--- config.mk ---
export PLATFORM = asap7
export DESIGN_NAME = code_entry_ctrl_flat
export DESIGN_NICKNAME = d
export VERILOG_FILES = /design/src/rtl/code_entry_if.sv /design/src/rtl/code_entry_ctrl.sv /design/src/flat_wrapper.sv
export SDC_FILE = /design/constraint.sdc
export NUM_CORES = 1
export LEC_CHECK = 0
export ABC_AREA = 1
export BUFFER_PORTS_ARGS = -buffer_cell BUFx4_ASAP7_75t_R
export CORE_MARGIN = 2
export CORE_UTILIZATION = 56
export CORNER = BC
export CTS_BUF_LIST = BUFx16f_ASAP7_75t_R
export DETAILED_ROUTE_END_ITERATION = 7
export GPL_ROUTABILITY_DRIVEN = 0
export PLACE_DENSITY = 0.87
export SYNTH_ARGS = -nofsm -noshare
export SYNTH_HDL_FRONTEND = slang
export SYNTH_SLANG_ARGS = --single-unit
export TNS_END_PERCENT = 5
--- constraint.sdc ---
# times in ps, capacitances in fF
create_clock -name clk -period 420 [get_ports clk]
set_input_delay 84 -clock clk [delete_from_list [all_inputs] [get_ports clk]]
set_output_delay 84 -clock clk [all_outputs]
set_load 2 [all_outputs]
--- src/rtl/code_entry_if.sv ---
// code_entry_if: keypad strobe, secret code and guess/status bundle for code_entry_ctrl
interface code_entry_if #(parameter int DIGITS = 4);
    logic                  key_valid;
    logic [3:0]            key_code;
    logic [4*DIGITS-1:0]   secret;
    logic [4*DIGITS-1:0]   entry;
    logic [2:0]            entry_len;
    logic [2:0]            hits;
    logic                  match;
    logic                  fail;
    logic [3:0]            tries;
    logic                  locked;
    logic                  solved;
    modport master(output key_valid, key_code, secret,
                   input entry, entry_len, hits, match, fail, tries, locked, solved);
    modport slave(input key_valid, key_code, secret,
                  output entry, entry_len, hits, match, fail, tries, locked, solved);
endinterface

--- src/rtl/code_entry_ctrl.sv ---
// code_entry_ctrl: assembles a keypad guess, checks it against the secret and enforces a timed lockout
module code_entry_ctrl #(
    parameter int DIGITS      = 4,
    parameter int MAX_TRIES   = 7,
    parameter int LOCK_CYCLES = 100000000
) (
    input  logic       clk,
    input  logic       rst,
    code_entry_if.slave bus
);
    localparam int W  = 4 * DIGITS;
    localparam int CW = $clog2(LOCK_CYCLES + 1);

    typedef enum logic [1:0] {ENTRY, CHECK, SOLVED, LOCKOUT} state_t;

    state_t          state_q, state_d;
    logic [W-1:0]    entry_q, entry_d;
    logic [2:0]      len_q, len_d;
    logic [2:0]      hits_q, hits_d;
    logic [3:0]      tries_q, tries_d;
    logic [CW-1:0]   cnt_q, cnt_d;
    logic            match_q, match_d;
    logic            fail_q, fail_d;
    logic [2:0]      nhits;

    always_comb begin
        nhits = '0;
        for (int i = 0; i < DIGITS; i++)
            nhits = nhits + {2'b0, entry_q[4*i+:4] == bus.secret[4*i+:4]};
    end

    always_comb begin
        state_d = state_q;
        entry_d = entry_q;
        len_d   = len_q;
        hits_d  = hits_q;
        tries_d = tries_q;
        cnt_d   = cnt_q;
        match_d = 1'b0;
        fail_d  = 1'b0;
        case (state_q)
            ENTRY: if (bus.key_valid) begin
                if (bus.key_code <= 4'd9) begin
                    if (len_q != 3'(DIGITS)) begin
                        entry_d = {entry_q[W-5:0], bus.key_code};
                        len_d   = len_q + 3'd1;
                    end
                end else if (bus.key_code == 4'hB) begin
                    if (len_q != 3'd0) begin
                        entry_d = entry_q >> 4;
                        len_d   = len_q - 3'd1;
                    end
                end else if (bus.key_code == 4'hC) begin
                    entry_d = '0;
                    len_d   = '0;
                end else if (bus.key_code == 4'hE && len_q == 3'(DIGITS)) begin
                    state_d = CHECK;
                end
            end
            CHECK: begin
                hits_d = nhits;
                if (nhits == 3'(DIGITS)) begin
                    match_d = 1'b1;
                    state_d = SOLVED;
                end else begin
                    fail_d  = 1'b1;
                    entry_d = '0;
                    len_d   = '0;
                    tries_d = tries_q + 4'd1;
                    state_d = (tries_d == 4'(MAX_TRIES)) ? LOCKOUT : ENTRY;
                    cnt_d   = (tries_d == 4'(MAX_TRIES)) ? CW'(LOCK_CYCLES - 1) : cnt_q;
                end
            end
            SOLVED: if (bus.key_valid && bus.key_code == 4'hC) begin
                entry_d = '0;
                len_d   = '0;
                tries_d = '0;
                hits_d  = '0;
                state_d = ENTRY;
            end
            LOCKOUT: begin
                cnt_d   = (cnt_q == '0) ? cnt_q : cnt_q - CW'(1);
                tries_d = (cnt_q == '0) ? 4'd0 : tries_q;
                state_d = (cnt_q == '0) ? ENTRY : LOCKOUT;
            end
        endcase
    end

    always_ff @(posedge clk) begin
        if (rst) begin
            state_q <= ENTRY;
            entry_q <= '0;
            len_q   <= '0;
            hits_q  <= '0;
            tries_q <= '0;
            cnt_q   <= '0;
            match_q <= 1'b0;
            fail_q  <= 1'b0;
        end else begin
            state_q <= state_d;
            entry_q <= entry_d;
            len_q   <= len_d;
            hits_q  <= hits_d;
            tries_q <= tries_d;
            cnt_q   <= cnt_d;
            match_q <= match_d;
            fail_q  <= fail_d;
        end
    end

    assign bus.entry     = entry_q;
    assign bus.entry_len = len_q;
    assign bus.hits      = hits_q;
    assign bus.match     = match_q;
    assign bus.fail      = fail_q;
    assign bus.tries     = tries_q;
    assign bus.locked    = state_q == LOCKOUT;
    assign bus.solved    = state_q == SOLVED;
endmodule

--- src/flat_wrapper.sv ---
// flat-port wrapper written by rule: the top's interface ports become plain ports
module code_entry_ctrl_flat 
#(
    parameter int DIGITS      = 4,
    parameter int MAX_TRIES   = 7,
    parameter int LOCK_CYCLES = 100000000
)
  (clk, rst, bus_key_valid, bus_key_code, bus_secret, bus_entry, bus_entry_len, bus_hits, bus_match, bus_fail, bus_tries, bus_locked, bus_solved);
  code_entry_if #(.DIGITS(DIGITS)) bus_i ();
  input  logic clk;
  input  logic rst;
  input wire logic [$bits(bus_i.key_valid)-1:0] bus_key_valid;
  input wire logic [$bits(bus_i.key_code)-1:0] bus_key_code;
  input wire logic [$bits(bus_i.secret)-1:0] bus_secret;
  output wire logic [$bits(bus_i.entry)-1:0] bus_entry;
  output wire logic [$bits(bus_i.entry_len)-1:0] bus_entry_len;
  output wire logic [$bits(bus_i.hits)-1:0] bus_hits;
  output wire logic [$bits(bus_i.match)-1:0] bus_match;
  output wire logic [$bits(bus_i.fail)-1:0] bus_fail;
  output wire logic [$bits(bus_i.tries)-1:0] bus_tries;
  output wire logic [$bits(bus_i.locked)-1:0] bus_locked;
  output wire logic [$bits(bus_i.solved)-1:0] bus_solved;
  assign bus_i.key_valid = bus_key_valid;
  assign bus_i.key_code = bus_key_code;
  assign bus_i.secret = bus_secret;
  assign bus_entry = bus_i.entry;
  assign bus_entry_len = bus_i.entry_len;
  assign bus_hits = bus_i.hits;
  assign bus_match = bus_i.match;
  assign bus_fail = bus_i.fail;
  assign bus_tries = bus_i.tries;
  assign bus_locked = bus_i.locked;
  assign bus_solved = bus_i.solved;
  code_entry_ctrl #(.DIGITS(DIGITS), .MAX_TRIES(MAX_TRIES), .LOCK_CYCLES(LOCK_CYCLES)) u_core (.clk(clk), .rst(rst), .bus(bus_i));
endmodule
--- asap7_excerpts/config.mk ---
# Some lines of asap7/config.mk
# The design's config.mk overrides what is set with ?=.
export DONT_USE_CELLS          = *x1p*_ASAP7* *xp*_ASAP7*
export DONT_USE_CELLS          += SDF* ICG*
export IO_PLACER_H             ?= M4
export IO_PLACER_V             ?= M5
export MIN_ROUTING_LAYER       ?= M2
export MIN_CLK_ROUTING_LAYER   ?= M4
export MAX_ROUTING_LAYER       ?= M7
--- asap7_excerpts/tech.lef ---
# Some lines of asap7/lef/asap7_tech_1x_201209.lef
LAYER M1
  TYPE ROUTING ;
  DIRECTION VERTICAL ;
  PITCH 0.036 ;
  WIDTH 0.018 ;
END M1
LAYER M2
  TYPE ROUTING ;
  DIRECTION HORIZONTAL ;
  WIDTH 0.018 ;
  PITCH 0.045 0.036 ;
END M2
LAYER M3
  TYPE ROUTING ;
  DIRECTION VERTICAL ;
  PITCH 0.036 ;
  WIDTH 0.018 ;
END M3
LAYER M4
  TYPE ROUTING ;
  DIRECTION HORIZONTAL ;
  PITCH 0.048 ;
  WIDTH 0.024 ;
END M4
LAYER M5
  TYPE ROUTING ;
  DIRECTION VERTICAL ;
  PITCH 0.048 ;
  WIDTH 0.024 ;
END M5
LAYER M6
  TYPE ROUTING ;
  DIRECTION HORIZONTAL ;
  PITCH 0.064 ;
  WIDTH 0.032 ;
END M6
LAYER M7
  TYPE ROUTING ;
  DIRECTION VERTICAL ;
  PITCH 0.064 ;
  WIDTH 0.032 ;
  TYPE ROUTING ;
  DIRECTION VERTICAL ;
END M7
# Some lines of asap7/lef/asap7sc7p5t_28_R_1x_220121a.lef
SITE asap7sc7p5t
  CLASS CORE ;
  SIZE 0.054 BY 0.270 ;
END asap7sc7p5t
--- asap7_excerpts/setRC.tcl ---
# Some lines of asap7/setRC.tcl
# Resistance in kohm and capacitance in fF, per um of wire. Final timing uses extracted values instead.
set_layer_rc -layer M2 -resistance 4.62311E-02 -capacitance 1.84542E-01
set_layer_rc -layer M3 -resistance 3.63251E-02 -capacitance 1.53955E-01
set_layer_rc -layer M4 -resistance 2.03083E-02 -capacitance 1.89434E-01
set_layer_rc -layer M5 -resistance 1.93005E-02 -capacitance 1.71593E-01
set_layer_rc -layer M6 -resistance 1.18619E-02 -capacitance 1.76146E-01
set_layer_rc -layer M7 -resistance 1.25311E-02 -capacitance 1.47030E-01
set_wire_rc -signal -resistance 3.23151E-02 -capacitance 1.73323E-01
set_wire_rc -clock -resistance 5.13971E-02 -capacitance 1.44549E-01
--- asap7_excerpts/cells.lib ---
/* Parts of the Liberty data used for synthesis and timing (excerpt, values as in the source). It
   holds, for a selection of cell families, the type with the most instances after synthesis of the
   first run. Some cells of the worst setup path after layout of the first run are included. Some of
   that path's arcs have their delay table, in full. Units and nominal conditions, the same in each
   file, are given once. Other cells, attributes and tables are omitted. */
/* asap7/lib/NLDM/asap7sc7p5t_INVBUF_RVT_FF_nldm_220122.lib.gz */
library (asap7sc7p5t_INVBUF_RVT_FF_nldm_211120) {
  delay_model : table_lookup;
  capacitive_load_unit (1,ff);
  leakage_power_unit : "1pW";
  time_unit : "1ps";
  voltage_unit : "1V";
  nom_temperature : 0;
  nom_voltage : 0.77;
  operating_conditions (PVT_0P77V_0C) {
    process : 1;
    temperature : 0;
    voltage : 0.77;
  }
  lu_table_template (delay_template_7x7_x1) {
    variable_1 : input_net_transition;
    variable_2 : total_output_net_capacitance;
  }
  cell (INVx1_ASAP7_75t_R) {
    area : 0.04374;
    leakage_power () {
      value : 32.6162;
    }
    pin (Y) {
      direction : output;
      function : "!A";
    }
    pin (A) {
      direction : input;
      capacitance : 0.683716;
    }
  }
  cell (INVx2_ASAP7_75t_R) {
    area : 0.05832;
    pin (Y) {
      direction : output;
      function : "!A";
      timing () {
        related_pin : "A";
        timing_sense : negative_unate;
        timing_type : combinational;
        cell_rise (delay_template_7x7_x1) {
          index_1 ("5, 10, 20, 40, 80, 160, 320");
          index_2 ("1.44, 2.88, 5.76, 11.52, 23.04, 46.08, 92.16");
          values ( \
            "4.89116, 6.83512, 10.7036, 18.2808, 33.4802, 63.7118, 124.294", \
            "6.27745, 8.52927, 12.3304, 19.9639, 35.1223, 65.3697, 125.889", \
            "8.25895, 11.2629, 15.8389, 23.4689, 38.5453, 68.7406, 129.233", \
            "10.978, 14.9511, 21.1601, 30.3434, 45.7047, 75.9444, 136.188", \
            "14.7425, 20.1642, 28.4331, 40.8575, 59.4439, 89.9515, 150.031", \
            "20.3441, 27.3995, 38.5863, 55.3843, 80.322, 117.479, 178.268", \
            "28.7247, 38.2065, 52.6754, 75.2637, 109.333, 159.068, 234.122" \
          );
        }
      }
    }
    pin (A) {
      direction : input;
      capacitance : 1.32045;
    }
  }
}
/* asap7/lib/NLDM/asap7sc7p5t_OA_RVT_FF_nldm_211120.lib.gz */
library (asap7sc7p5t_OA_RVT_FF_nldm_211120) {
  lu_table_template (delay_template_7x7_x1) {
    variable_1 : input_net_transition;
    variable_2 : total_output_net_capacitance;
  }
  cell (OAI21x1_ASAP7_75t_R) {
    area : 0.11664;
    pin (Y) {
      direction : output;
      function : "(!A1 * !A2) + (!B)";
      timing () {
        related_pin : "A2";
        timing_sense : negative_unate;
        timing_type : combinational;
        cell_fall (delay_template_7x7_x1) {
          index_1 ("5, 10, 20, 40, 80, 160, 320");
          index_2 ("0.72, 1.44, 2.88, 5.76, 11.52, 23.04, 46.08");
          values ( \
            "6.1407, 7.62529, 10.5357, 16.291, 27.7669, 50.6991, 96.5487", \
            "7.03989, 8.62288, 11.5487, 17.3292, 28.7951, 51.7664, 97.5718", \
            "8.36556, 10.1542, 13.3661, 19.3591, 30.8321, 53.7934, 99.5353", \
            "10.1684, 12.3779, 16.1787, 22.8269, 34.9538, 57.8568, 103.512", \
            "12.2802, 15.118, 19.957, 28.0669, 41.8763, 65.9036, 111.606", \
            "14.4928, 18.3007, 24.6923, 35.2034, 52.0272, 79.6169, 127.832", \
            "16.2646, 21.3055, 29.7408, 43.5864, 65.4117, 99.0525, 155.253" \
          );
        }
      }
    }
    pin (A1) {
      direction : input;
      capacitance : 1.23921;
    }
    pin (A2) {
      direction : input;
      capacitance : 1.07892;
    }
    pin (B) {
      direction : input;
      capacitance : 1.37889;
    }
  }
}
/* asap7/lib/NLDM/asap7sc7p5t_SIMPLE_RVT_FF_nldm_211120.lib.gz */
library (asap7sc7p5t_SIMPLE_RVT_FF_nldm_250407) {
  cell (NAND2x1_ASAP7_75t_R) {
    area : 0.08748;
    cell_leakage_power : 73.0228;
    leakage_power () {
      value : 73.0228;
    }
    pin (Y) {
      direction : output;
      function : "(!A) + (!B)";
    }
    pin (A) {
      direction : input;
      capacitance : 1.07898;
    }
    pin (B) {
      direction : input;
      capacitance : 1.08055;
    }
  }
  cell (NOR2x1_ASAP7_75t_R) {
    area : 0.08748;
    cell_leakage_power : 45.8729;
    leakage_power () {
      value : 45.8729;
    }
    pin (Y) {
      direction : output;
      function : "(!A * !B)";
    }
    pin (A) {
      direction : input;
      capacitance : 1.08944;
    }
    pin (B) {
      direction : input;
      capacitance : 1.10419;
    }
  }
}
/* asap7/lib/NLDM/asap7sc7p5t_SEQ_RVT_FF_nldm_220123.lib */
library (asap7sc7p5t_SEQ_RVT_FF_nldm_220123) {
  lu_table_template (delay_template_7x7) {
    variable_1 : input_net_transition;
    variable_2 : total_output_net_capacitance;
  }
  cell (DFFHQNx1_ASAP7_75t_R) {
    area : 0.2916;
    pin (QN) {
      direction : output;
      function : "IQN";
      timing () {
        related_pin : "CLK";
        timing_sense : non_unate;
        timing_type : rising_edge;
        cell_fall (delay_template_7x7) {
          index_1 ("5, 10, 20, 40, 80, 160, 320");
          index_2 ("0.72, 1.44, 2.88, 5.76, 11.52, 23.04, 46.08");
          values ( \
            "32.221, 35.789, 41.5655, 50.4255, 65.2031, 92.4605, 145.878", \
            "33.746, 37.3171, 43.095, 51.954, 66.7169, 93.9906, 147.409", \
            "36.461, 40.0331, 45.8049, 54.6668, 69.46, 96.7046, 150.123", \
            "40.3932, 43.9543, 49.7248, 58.5865, 73.3693, 100.627, 154.045", \
            "45.564, 49.1282, 54.8955, 63.7651, 78.5317, 105.809, 159.231", \
            "52.3004, 55.8437, 61.6145, 70.4879, 85.2735, 112.537, 165.966", \
            "60.604, 64.1543, 69.9242, 78.7897, 93.5819, 120.861, 174.31" \
          );
        }
      }
    }
    pin (CLK) {
      direction : input;
      capacitance : 0.52201;
    }
    pin (D) {
      direction : input;
      capacitance : 0.62135;
    }
    ff (IQN,IQNN) {
      clocked_on : "CLK";
      next_state : "!D";
    }
  }
}
# --- Yosys cells after proc, flatten, opt, wreduce, memory -nomap -nowiden ---
# Index checks and enable logic that the tools add are counted.
word_totals:
  word_cells: 98
  reg_bits: 57
  output_inout_bits: 30
  inputBits: 23
op_classes:
  eq_ne: 27
  n_addsub: 7
  reduce_logical: 15
  n_bitwise: 1
  magnitude_cmp: 1
  muxes: 39
op_table:
  columns: ["cell", "count"]
  rows:
  - ["16-bit two-way mux", 8]
  - ["27-bit two-way mux", 3]
  - ["27-bit case mux with 2 select lines", 1]
  - ["16-bit case mux with 3 select lines", 1]
  - ["27-bit zero test", 1]
  - ["27-bit by 1-bit subtractor with 27-bit output (second input constant)", 1]
  - ["3-bit two-way mux", 8]
  - ["2-bit two-way mux", 9]
  - ["4-bit equality test", 4]
  - ["4-bit equality test (second input constant)", 3]
  - ["4-bit two-way mux", 3]
  - ["2-bit != test (second input constant)", 6]
  - ["4-bit case mux with 3 select lines", 1]
  - ["3-bit case mux with 3 select lines", 1]
  - ["3-bit nonzero test", 3]
  - ["2-bit by 1-bit != test with 1-bit output (second input constant)", 4]
  - ["2-bit case mux with 4 select lines", 1]
  - ["4-bit AND reduction", 2]
  - ["7-bit AND reduction", 1]
  - ["3-bit by 1-bit adder with 3-bit output", 2]
  - ["3-bit equality test (second input constant)", 2]
  - ["3-bit != test (second input constant)", 2]
  - ["3-bit case mux with 2 select lines", 1]
  - ["6-bit AND reduction", 1]
  - ["17 further kinds", 21]

# --- Longest topological paths before layout ---
# Gate-level depths: netlist of the first run.
depth:
  depth_word: 8
  mapped_depth: 12
  depth_no_buf: 11

# --- Worst setup path before layout of the first run ---
# No wires, ideal clock.
synth_timing:
  kind: "in2reg"
  startpoint: "input bus_secret[6]"
  endpoint: "register u_core.cnt_q[19]"
  setup_ps: 11.6
  setup_slack_ps: 146.9
  arrival_ps: 261.5
  stages: 11
  cell_sequence: "XNOR2x2 NOR2x1 NAND2x1 NOR2x1 NAND2x1 NOR2x1 INVx1 NAND2x2 BUFx6f NAND2x1 AOI21x1"
synth_via:
  elab_chain_cells: 7
synth_rtl:
  columns: ["item", "line", "text"]
  rows:
  - ["start: declaration", "flat_wrapper.sv:14", "input wire logic [$bits(bus_i.secret)-1:0] bus_secret;"]
  - ["4-bit equality test", "code_entry_ctrl.sv:29", "nhits = nhits + {2'b0, entry_q[4*i+:4] == bus.secret[4*i+:4]};"]
  - ["1-bit by 1-bit adder with 2-bit output", "code_entry_ctrl.sv:29", null]
  - ["3-bit by 1-bit adder with 3-bit output (2 in a row)", "code_entry_ctrl.sv:29", null]
  - ["3-bit equality test", "code_entry_ctrl.sv:62", "if (nhits == 3'(DIGITS)) begin"]
  - ["2-bit != test (no line)", null, null]
  - ["4-bit AND reduction (no line)", null, null]
  - ["end signal: assignment", "code_entry_ctrl.sv:105", "cnt_q <= cnt_d;"]
  - ["end: declaration", "code_entry_ctrl.sv:21", "logic [CW-1:0] cnt_q, cnt_d;"]
# Every way passes these cells.
# A chain may end at the register's enable or synchronous reset.

# --- Worst setup path after layout of the first run ---
layout_timing:
  startpoint: "register u_core.cnt_q[14]"
  endpoint: "register u_core.tries_q[2], in the netlist u_core.bus.tries[2]"
layout_via:
  elab_chain_cells: 3
layout_rtl:
  columns: ["item", "line", "text"]
  rows:
  - ["27-bit zero test", "code_entry_ctrl.sv:83", "tries_d = (cnt_q == '0) ? 4'd0 : tries_q;"]
  - ["2-bit by 1-bit != test with 1-bit output (no line)", null, null]
  - ["4-bit AND reduction (no line)", null, null]
  - ["end signal: assignment", "code_entry_ctrl.sv:104", "tries_q <= tries_d;"]
  - ["end: declaration", "code_entry_ctrl.sv:20", "logic [3:0] tries_q, tries_d;"]
# Every way passes these cells.

# --- The excerpt's cells in the synthesized netlist of the first run ---
synth_cells_by_type:
  columns: ["lib_cell", "count", "total_area_um2"]
  rows:
  - ["NOR2x1", 75, 6.561]
  - ["NAND2x1", 73, 6.386]
  - ["INVx1", 70, 3.062]
  - ["DFFHQNx1", 57, 16.621]
  - ["OAI21x1", 43, 5.016]
  - ["INVx2", 2, 0.117]
  - ["other types (22)", 171, 20.004]
  - ["total", 491, 57.766]

# --- Worst setup path after layout of the first run, arc by arc ---
# Loads are pin plus wire capacitance. Wire resistance can move a delay away from a plain table lookup.
layout_launch:
  kind: "reg2reg"
  launch_clock_arrival_ps: 36.8
layout_arcs:
  columns: ["lib_cell", "pins", "edge_in_out", "input_wire_delay_ps", "in_slew_ps", "output_load_fF", "cell_delay_ps", "out_arrival_ps"]
  rows:
  - ["DFFHQNx1", "CLK->QN", "rise->fall", 0.0, 7.8, 5.20, 49.3, 86.2]
  - ["NAND2x1", "A->Y", "fall->rise", 0.5, 37.3, 2.34, 22.0, 108.7]
  - ["NOR2x2", "B->Y", "rise->fall", 0.2, 25.2, 6.17, 17.2, 126.1]
  - ["NAND2x1", "A->Y", "fall->rise", 0.8, 23.0, 2.04, 17.1, 144.0]
  - ["NOR2x1", "B->Y", "rise->fall", 0.2, 20.1, 2.62, 14.8, 159.0]
  - ["NAND2x1", "B->Y", "fall->rise", 0.1, 19.6, 1.42, 12.6, 171.7]
  - ["OAI21x1", "A2->Y", "rise->fall", 0.2, 16.7, 11.84, 30.1, 201.9]
  - ["INVx2", "A->Y", "fall->rise", 1.4, 63.1, 17.47, 44.4, 247.7]
  - ["NOR2x1", "A->Y", "rise->fall", 2.7, 66.8, 4.99, 33.3, 283.8]
  - ["NAND2x1", "B->Y", "fall->rise", 0.4, 42.0, 1.27, 16.4, 300.5]
  - ["AOI21x1", "A2->Y", "rise->fall", 0.1, 18.4, 0.78, 8.2, 308.8]
layout_capture:
  arrival_ps: 308.9
  required_time_ps: 448.0
  setup_slack_ps: 139.1

==> results_dict.tcl, run 1 <==
set metrics [dict create \
    crit_start "u_core.cnt_q[14]$_SDFFE_PP0P_" \
    vias 4104 \
    clock-sinks 57 \
    synthArstFlopShare_pct 0 \
    synth_commonest_cells "NOR2x1, NAND2x1, INVx1, DFFHQNx1, OAI21x1" \
    crit_fanout 13 \
    critPathCapture "u_core.bus.tries[2]$_SDFFE_PP0P_" \
    yosys.cell_types.count 28 \
    netSwitchingFraction_pct 25.66 \
    outcome "finished, final reports clean" \
    postCtsHoldBufs 0 \
    reg2reg_from "u_core.cnt_q[14]$_SDFFE_PP0P_" \
    leakage_nw 44.30 \
    ys_seq_area_share_pct 28.77 \
    start_util_pct 57.26 \
    antennaDiodeCount 0 \
    avgSynthCellArea_sq_um 0.1176 \
    ant_nets 0 \
    worst_r2r_path_depth 10 \
    dr.first_iter.drc_count 107 \
    layout.nets 564 \
    dp_hpwl_microns 861.1 \
    vias_per_cell 6.630 \
    drive_gt1_share_pct 23.85 \
    setup_tns_ps 0 \
    ys.flop_type "DFFHQNx1" \
    critical_path_required_ps 448 \
    cellPowerDensity_nw_per_um2 9266 \
    internal-power_mw 0.4632 \
    synth_seq_cells 57 \
    first_pass_iters 3 \
    netlist_area_sq_um 57.77 \
    cap_viol_max_count 0 \
    p_seq_share_pct 35.5 \
    grt_pass1_wl_microns 1845 \
    die_h_microns 14.16 \
    dieArea_sq_um 200.4 \
    fin_hold_ws_ps 41.69 \
    post_cts_resized 0 \
    endpoint_kind "flip-flop" \
    clk_pin_slew_worst_paths_ps 8 \
    wl_m3_microns 558 \
    grt_max_degree 36 \
    io_pins 53 \
    clkLatencyLatePin_ps 37 \
    fin_crit_sh_pct 66.88 \
    rrSetupSlack_ps 139 \
    reg2reg_to "u_core.bus.tries[2]$_SDFFE_PP0P_" \
    fmax_mhz 3560 \
    p_clk_share_pct 47.9 \
    gr-total-overflow 0 \
    worstSetupStartpointType "flip-flop" \
    syn_inst 491 \
    num_rows 37 \
    postCtsSetupBuffers 0 \
    cts_made_buffers 9 \
    die_w_microns 14.16 \
    slew_violations 0 \
    track_usage_pct 7.074 \
    relSlewSlack_pct 50.77 \
    cts_tree "done" \
    ir_worst_vdd_uv 3810 \
    worstPathArrival_ps 309 \
    cts_root_buf "BUFx16f" \
    port_buffers 52 \
    whs_path_depth 1 \
    yosys_warnings 1 \
    rsz0062_at_grt "no" \
    hold_path.class "flip-flop to flip-flop" \
    m4_length_microns 87 \
    synthTopCellsByArea "DFFHQNx1, NOR2x1, NAND2x1" \
    yosysMostFrequentCell "NOR2x1" \
    critical_path_class "flip-flop to flip-flop" \
    worst_slew_pin_slew_ps 157.5 \
    comb_power_share_pct 16.6 \
    fill_cells 522 \
    drc 0 \
    coreArea_sq_um 100.9 \
    finalClockSkew_ps 3.135 \
    synth_nets 515 \
    switching_power_mw 0.1599 \
    hold_viol_final 0 \
    fin_crit_ps 280.9 \
    fin_util_pct 66.67 \
    cts.path.max_buffers 2 \
    grt_pass1_vias 3926 \
    synth.top_cell.area_share_pct 28.77 \
    power_mw 0.6232 \
    wl_m2_microns 418 \
    htree_levels 3 \
    setup_viol 0 \
    routedWlPerCell_microns 1.801 \
    area_growth_pct 16.43 \
    yosysTopAreaCell "DFFHQNx1" \
    drt_wl_total_microns 1115 \
]
==> registers in the layout, summed over array words and instances, names as in the netlist <==
register	cells
u_core.bus.entry	16
u_core.cnt_q	27
u_core.bus.fail	1
u_core.bus.match	1
u_core.bus.hits	3
u_core.bus.entry_len	3
u_core.bus.tries	4
u_core.state_q	2
==> critical path, stage by stage, from the launching register on <==
cell and delay [ps]:
DFFHQNx1 49, NAND2x1 22, NOR2x2 17, NAND2x1 17
NOR2x1 15, NAND2x1 13, OAI21x1 30, INVx2 44
NOR2x1 33, NAND2x1 16, AOI21x1 8
==> how the worst min path moves through the flow <==
stage | startpoint | end | slack [ps]
after floorplan | u_core.cnt_q[3]$_SDFFE_PP0P_ | u_core.cnt_q[3]$_SDFFE_PP0P_ | 40
after global placement | u_core.cnt_q[26]$_SDFFE_PP0P_ | u_core.cnt_q[26]$_SDFFE_PP0P_ | 41
after detailed placement | u_core.cnt_q[26]$_SDFFE_PP0P_ | u_core.cnt_q[26]$_SDFFE_PP0P_ | 42
after CTS | u_core.cnt_q[26]$_SDFFE_PP0P_ | u_core.cnt_q[26]$_SDFFE_PP0P_ | 42
after global routing | u_core.cnt_q[26]$_SDFFE_PP0P_ | u_core.cnt_q[26]$_SDFFE_PP0P_ | 43
final | u_core.cnt_q[26]$_SDFFE_PP0P_ | u_core.cnt_q[26]$_SDFFE_PP0P_ | 42
==> metal layers <==
metal	track usage, %	vias to the layer above	part of all wire [%]
M5	2.962	0	4.7
M3	14.22	192	50
M4	2.094	44	7.8
M2	15.19	2204	37
M6	0	0	0
M7	0	-	0
M1	-	1664	-
==> through the flow <==
stage               instance area [sq um]  cells  worst slack [ps]
finish                              67.26    619             139.1
global route                        67.26    619             127.7
CTS                                 67.26    619             141.3
detailed placement                  63.99    603             104.7
global placement                    63.99    603             109.0
floorplan                           57.77    491             146.9
==> logic make-up (layout without fill, tap and decap cells) <==
group,after synthesis,in the layout,share of synthesized area [%]
AO/OA/AOI/OAI,122,122,23.93
adder cells (fa/ha/maj),1,1,0.3534
XOR/XNOR,28,28,7.774
flip-flops,57,57,28.77
buffers and inverters,87,141,7.799
AND/OR/NAND/NOR,196,196,31.37
==> cell usage in the layout (no fill, tap or decap) <==
| master | synthesis | routed |
|---|---|---|
| INVx2 | 2 | 7 |
| OA211x2 | 2 | 2 |
| OAI21x1 | 43 | 43 |
| AO21x1 | 20 | 20 |
| BUFx3 | 6 | 1 |
| FAx1 | 1 | 1 |
| AND2x2 | 17 | 17 |
| OR2x2 | 1 | 1 |
| AND5x1 | 1 | 1 |
| OR4x1 | 3 | 3 |
| NAND2x1 | 73 | 73 |
| NOR2x1 | 75 | 75 |
| XOR2x2 | 10 | 10 |
| OA21x2 | 4 | 4 |
| NOR2x2 | 5 | 5 |
| AOI211x1 | 4 | 4 |
| INVx1 | 70 | 72 |
| AND3x1 | 11 | 11 |
| BUFx16f | 0 | 9 |
| XNOR2x2 | 18 | 18 |
| NOR3x1 | 1 | 1 |
| DFFHQNx1 | 57 | 57 |
| AOI21x1 | 37 | 37 |
| BUFx4 | 0 | 52 |
| NAND2x2 | 4 | 4 |
| AO32x1 | 12 | 12 |
| AND4x1 | 1 | 1 |
| NAND3x1 | 4 | 4 |
==> power by group through the flow <==
stage               clock, mW  sequential (mW)  combinational [mW]
finish                  0.299            0.221               0.103
global route            0.307            0.221               0.107
CTS                     0.300            0.221               0.104
detailed placement          0            0.226               0.103
global placement            0            0.225               0.102
floorplan                   0            0.225              0.0791
==> layout make-up <==
| cell class | instances | area (sq um) | area share (%) |
|---|---|---|---|
| inverter | 72 | 3.178 | 4.726 |
| clock buffer | 9 | 2.887 | 4.292 |
| multi-input combinational | 347 | 36.64 | 54.48 |
| clock inverter | 7 | 0.3791 | 0.5636 |
| sequential | 57 | 16.62 | 24.71 |
| tap | 74 | 2.158 | 3.208 |
| timing repair buffer | 53 | 5.395 | 8.021 |
No activity file was read; power rests on OpenSTA's default activity.
==> run 2, diff against run 1 <==
==> constraint.sdc (replaced) <==
# times in ps, capacitances in fF
create_clock -name clk -period 290 [get_ports clk]
set_input_delay 58 -clock clk [delete_from_list [all_inputs] [get_ports clk]]
set_output_delay 58 -clock clk [all_outputs]
set_load 2 [all_outputs]
==> run 2 against run 1 <==
Against the previous run: clock power grew 45%; combinational power up 47%; global-route usage grew 0.16 points.
==> results_dict.tcl, run 2 (synthesis gave the netlist of run 1 again) <==
set metrics [dict create \
    drive_gt1_share_pct 25.36 \
    final_common_cell "NOR2x1" \
    fin_crit_ps 249.6 \
    comb_power_share_pct 16.7 \
    cts.path.max_buffers 2 \
    worst_slew_pin_slew_ps 109.5 \
    top_register "u_core.cnt_q" \
    finalClockSkew_ps 4.192 \
    vias_per_cell 6.537 \
    setup_viol 0 \
    die_w_microns 14.16 \
    dp_hpwl_microns 899.4 \
    clkLatencyLatePin_ps 37 \
    switching_power_mw 0.2333 \
    grt_max_degree 35 \
    area_growth_pct 18.50 \
    critical_path_required_ps 320 \
    leakage_nw 46.11 \
    netSwitchingFraction_pct 25.78 \
    dr.first_iter.drc_count 91 \
    dieArea_sq_um 200.4 \
    p_seq_share_pct 35.3 \
    drt_wl_total_microns 1151 \
    final_cells 630 \
    cts_tree "done" \
    htree_levels 3 \
    port_buffers 52 \
    cellPowerDensity_nw_per_um2 13220 \
    post_cts_resized 0 \
    setup_slack_ps 40.38 \
    fin_hold_ws_ps 42.08 \
    clk_pin_slew_worst_paths_ps 8 \
    slew_violations 0 \
    p_clk_share_pct 48.0 \
    final_cell_mix "NOR2x1, NAND2x1, INVx1" \
    clock-sinks 57 \
    postCtsSetupBuffers 0 \
    vias 4118 \
    fin_util_pct 67.86 \
    worstPathArrival_ps 279 \
    ir_worst_vdd_uv 6865 \
    grt_pass1_wl_microns 1911 \
    pre_cts_ws_ps 19.30 \
    drc 0 \
    rsz0062_at_grt "no" \
    routedWlPerCell_microns 1.827 \
    fmax_mhz 4006 \
    track_usage_pct 7.236 \
    first_pass_iters 4 \
    internal-power_mw 0.6719 \
    setup_tns_ps 0 \
    die_h_microns 14.16 \
    grt_pass1_vias 4131 \
    largest_reg_flops 27 \
    layout.nets 576 \
    ant_nets 0 \
    fin_crit_sh_pct 86.08 \
    io_pins 53 \
    cts_root_buf "BUFx16f" \
    endpoint_kind "flip-flop" \
    relSlewSlack_pct 65.77 \
    critical_path_class "flip-flop to flip-flop" \
    cap_viol_max_count 0 \
    antennaDiodeCount 0 \
    dpl.cell_count 615 \
    outcome "finished, final reports clean" \
    postCtsHoldBufs 0 \
    num_rows 37 \
    hold_viol_final 0 \
    coreArea_sq_um 100.9 \
    crit_fanout 8 \
    worstSetupStartpointType "flip-flop" \
    gr-total-overflow 0 \
    start_util_pct 57.26 \
    hold_path.class "flip-flop to flip-flop" \
    cts_made_buffers 9 \
]
-- run 2: cell count changes in the layout (fill, tap and decap cells not counted), sizes merged --
cell,previous run,this run
BUF,62,74
INV,79,78
-- run 2: worst paths after layout --
path	slack, ps	to	start	cells past startpoint
max	40	u_core.cnt_q[13]$_SDFFE_PP0P_	u_core.cnt_q[1]$_SDFFE_PP0P_	12
min	42	u_core.cnt_q[26]$_SDFFE_PP0P_	u_core.cnt_q[26]$_SDFFE_PP0P_	1
max reg2reg	40	u_core.cnt_q[13]$_SDFFE_PP0P_	u_core.cnt_q[1]$_SDFFE_PP0P_	12
min reg2reg	42	u_core.cnt_q[26]$_SDFFE_PP0P_	u_core.cnt_q[26]$_SDFFE_PP0P_	1
-- run 2: power by group through the flow --
stage / clock [mW] / combinational, mW / sequential [mW]
floorplan: 0 / 0.115 / 0.326
global placement: 0 / 0.149 / 0.326
detailed placement: 0 / 0.151 / 0.327
CTS: 0.435 / 0.151 / 0.320
global route: 0.447 / 0.157 / 0.320
finish: 0.434 / 0.151 / 0.320
-- run 2: worst max-delay path: stages, from the launching register on --
cell and delay [ps]:
DFFHQNx1 48, NAND2x2 19, NOR2x2 14, NAND2x2 19, NOR2x2 19, NAND2x1 15
OAI21x1 13, BUFx3 25, INVx2 11, BUFx3 20, OAI21x1 11, NAND2x1 10
NOR2x1 12
-- run 2: per-stage QoR --
stage	total power, mW	instance area, sq um
final	0.9052	68.45
after global routing	0.9240	68.45
after CTS	0.9072	68.45
after detailed placement	0.4775	65.22
after global placement	0.4756	65.22
after floorplan	0.4402	57.77
-- run 2: metal layers --
metal / up-vias / wire length (microns) / GRT usage [%]
M2: 2180 / 408 / 15.34
M1: 1687 / - / -
M4: 39 / 93 / 2.214
M5: 0 / 49 / 2.471
M3: 212 / 599 / 15.09
M7: - / 0 / 0
M6: 0 / 0 / 0
-- run 2: area by class of cell --
class,instances,area [sq um]
Clock buffer,9,2.887
Clock inverter,6,0.3499
Inverter,72,3.178
Multi-Input combinational cell,347,36.64
Fill cell,519,32.43
Tap cell,74,2.158
Timing Repair Buffer,65,6.619
Sequential cell,57,16.62
==> run 3, diff against run 2 <==
--- a/config.mk
+++ b/config.mk
@@ -7,6 +7,7 @@
 export LEC_CHECK = 0
 export ABC_AREA = 1
 export BUFFER_PORTS_ARGS = -buffer_cell BUFx4_ASAP7_75t_R
+export CORE_ASPECT_RATIO = 0.6
 export CORE_MARGIN = 2
 export CORE_UTILIZATION = 56
 export CORNER = BC
==> run 3 against run 2 <==
Against the previous run: global-route usage about the same; sequential power about the same; combinational power about the same; clock skew decreased by 0.59 ps; highest routed layer unchanged.
==> results_dict.tcl, run 3 (synthesis gave the netlist of run 1 again) <==
set metrics [dict create \
    outcome "finished, final reports clean" \
    cts.path.max_buffers 2 \
    num_rows 28 \
    grt_pass1_vias 3869 \
    crit_top_cell "NAND2x2" \
    io_pins 53 \
    path_cells "NAND2x2 > NOR2x2 > NAND2x2 > NOR2x2 > NAND2x1 > OAI21x1 > NAND2x2 > NAND2x2 > BUFx3 > NAND2x1 > AOI21x1" \
    crit_start "u_core.cnt_q[1]$_SDFFE_PP0P_" \
    critical_path_required_ps 319 \
    critical_path_class "flip-flop to flip-flop" \
    postCtsSetupBuffers 0 \
    fmax_mhz 4006 \
    cap_viol_max_count 0 \
    dp_hpwl_microns 935.3 \
    crit_fanout 13 \
    final_common_cell "NOR2x1" \
    cellPowerDensity_nw_per_um2 13310 \
    ant_nets 0 \
    clock-sinks 57 \
    leakage_nw 46.27 \
    postCtsHoldBufs 0 \
    reg2reg_to "u_core.cnt_q[10]$_SDFFE_PP0P_" \
    die_h_microns 11.87 \
    setup_tns_ps 0 \
    hold_path.class "flip-flop to flip-flop" \
    drc 0 \
    cts_made_buffers 9 \
    critPathCapture "u_core.cnt_q[10]$_SDFFE_PP0P_" \
    fin_crit_ps 249.6 \
    drt_wl_total_microns 1180 \
    clkLatencyLatePin_ps 38 \
    cts_root_buf "BUFx16f" \
    routedWlPerCell_microns 1.925 \
    rrSetupSlack_ps 40 \
    grt_max_degree 35 \
    coreArea_sq_um 98.39 \
    hold_viol_final 0 \
    gr-total-overflow 0 \
    die_w_microns 17.11 \
    worst_slew_pin_slew_ps 111.8 \
    setup_viol 0 \
    vias_per_cell 6.951 \
    htree_levels 3 \
    slowest_delay_ps 49 \
    worst_r2r_path_depth 11 \
    start_util_pct 58.71 \
    final_cell_mix "NOR2x1, NAND2x1, INVx1" \
    first_pass_iters 4 \
    min_from "u_core.cnt_q[26]$_SDFFE_PP0P_" \
    endpoint_kind "flip-flop" \
    finalClockSkew_ps 3.600 \
    reg2reg_from "u_core.cnt_q[1]$_SDFFE_PP0P_" \
    slew_violations 0 \
    pre_cts_ws_ps 27.86 \
    worstPathArrival_ps 278 \
    fin_util_pct 69.13 \
    largest_reg_flops 27 \
    vias 4261 \
    ir_worst_vdd_uv 4879 \
    grt_pass1_wl_microns 1903 \
    drive_gt1_share_pct 25.49 \
    area_growth_pct 17.74 \
    antennaDiodeCount 0 \
    dr.first_iter.drc_count 91 \
    setup_slack_ps 40.40 \
    dieArea_sq_um 203.1 \
    rsz0062_at_grt "no" \
    worstSetupStartpointType "flip-flop" \
    relSlewSlack_pct 65.07 \
    track_usage_pct 7.215 \
    layout.nets 576 \
    fin_crit_sh_pct 86.07 \
    port_buffers 52 \
    top_register "u_core.cnt_q" \
    clk_pin_slew_worst_paths_ps 7 \
    cpMaxStageDelayCell "DFFHQNx1" \
    post_cts_resized 0 \
    cts_tree "done" \
]
[run 3: power by group]
group          total [mW]  leakage (nW)  switching [mW]  internal (mW)
combinational       0.152          33.8          0.0805         0.0718
sequential          0.320          9.36         0.00728          0.313
clock               0.433          3.13           0.146          0.287
[run 3: per-stage QoR]
| step | hold slack [ps] | power, mW | cell area, sq um | std cells |
|---|---|---|---|---|
| final | 42.04 | 0.9051 | 68.02 | 613 |
| after global routing | 43.53 | 0.9220 | 68.02 | 613 |
| after CTS | 42.34 | 0.9074 | 68.02 | 613 |
| after detailed placement | 41.48 | 0.4784 | 64.75 | 597 |
| after global placement | 40.92 | 0.4768 | 64.75 | 597 |
| after floorplan | 39.59 | 0.4402 | 57.77 | 491 |
[run 3: area by class of cell]
cell class / count / area (sq um)
multi-input combinational: 347 / 36.64
fill: 484 / 30.37
sequential: 57 / 16.62
timing repair buffer: 65 / 6.678
inverter: 72 / 3.178
clock buffer: 9 / 2.887
tap: 56 / 1.633
clock inverter: 7 / 0.3791
[run 3: metal layers]
metal / routed length (microns) / part of all wire (%) / vias to the layer above / track usage (%)
M1: - / - / 1688 / -
M4: 151 / 13 / 54 / 3.299
M2: 461 / 39 / 2235 / 16.65
M6: 0 / 0 / 0 / 0
M7: 0 / 0 / - / 0
M5: 45 / 3.8 / 0 / 2.184
M3: 521 / 44 / 284 / 13.03
[run 3: critical path: cells and delay by family (launching register included)]
family                 cells  cell delay (ps)
flip-flops                 1               49
AO/OA/AOI/OAI              2               24
AND/OR/NAND/NOR            8              138
buffers and inverters      1               25
[run 3: worst min path at each step]
stage | to | cells past startpoint | slack, ps
floorplan | u_core.cnt_q[3]$_SDFFE_PP0P_ | 1 | 40
global placement | u_core.cnt_q[26]$_SDFFE_PP0P_ | 1 | 41
detailed placement | u_core.cnt_q[26]$_SDFFE_PP0P_ | 1 | 41
CTS | u_core.cnt_q[26]$_SDFFE_PP0P_ | 1 | 42
global route | u_core.cnt_q[26]$_SDFFE_PP0P_ | 1 | 44
finish | u_core.cnt_q[26]$_SDFFE_PP0P_ | 1 | 42
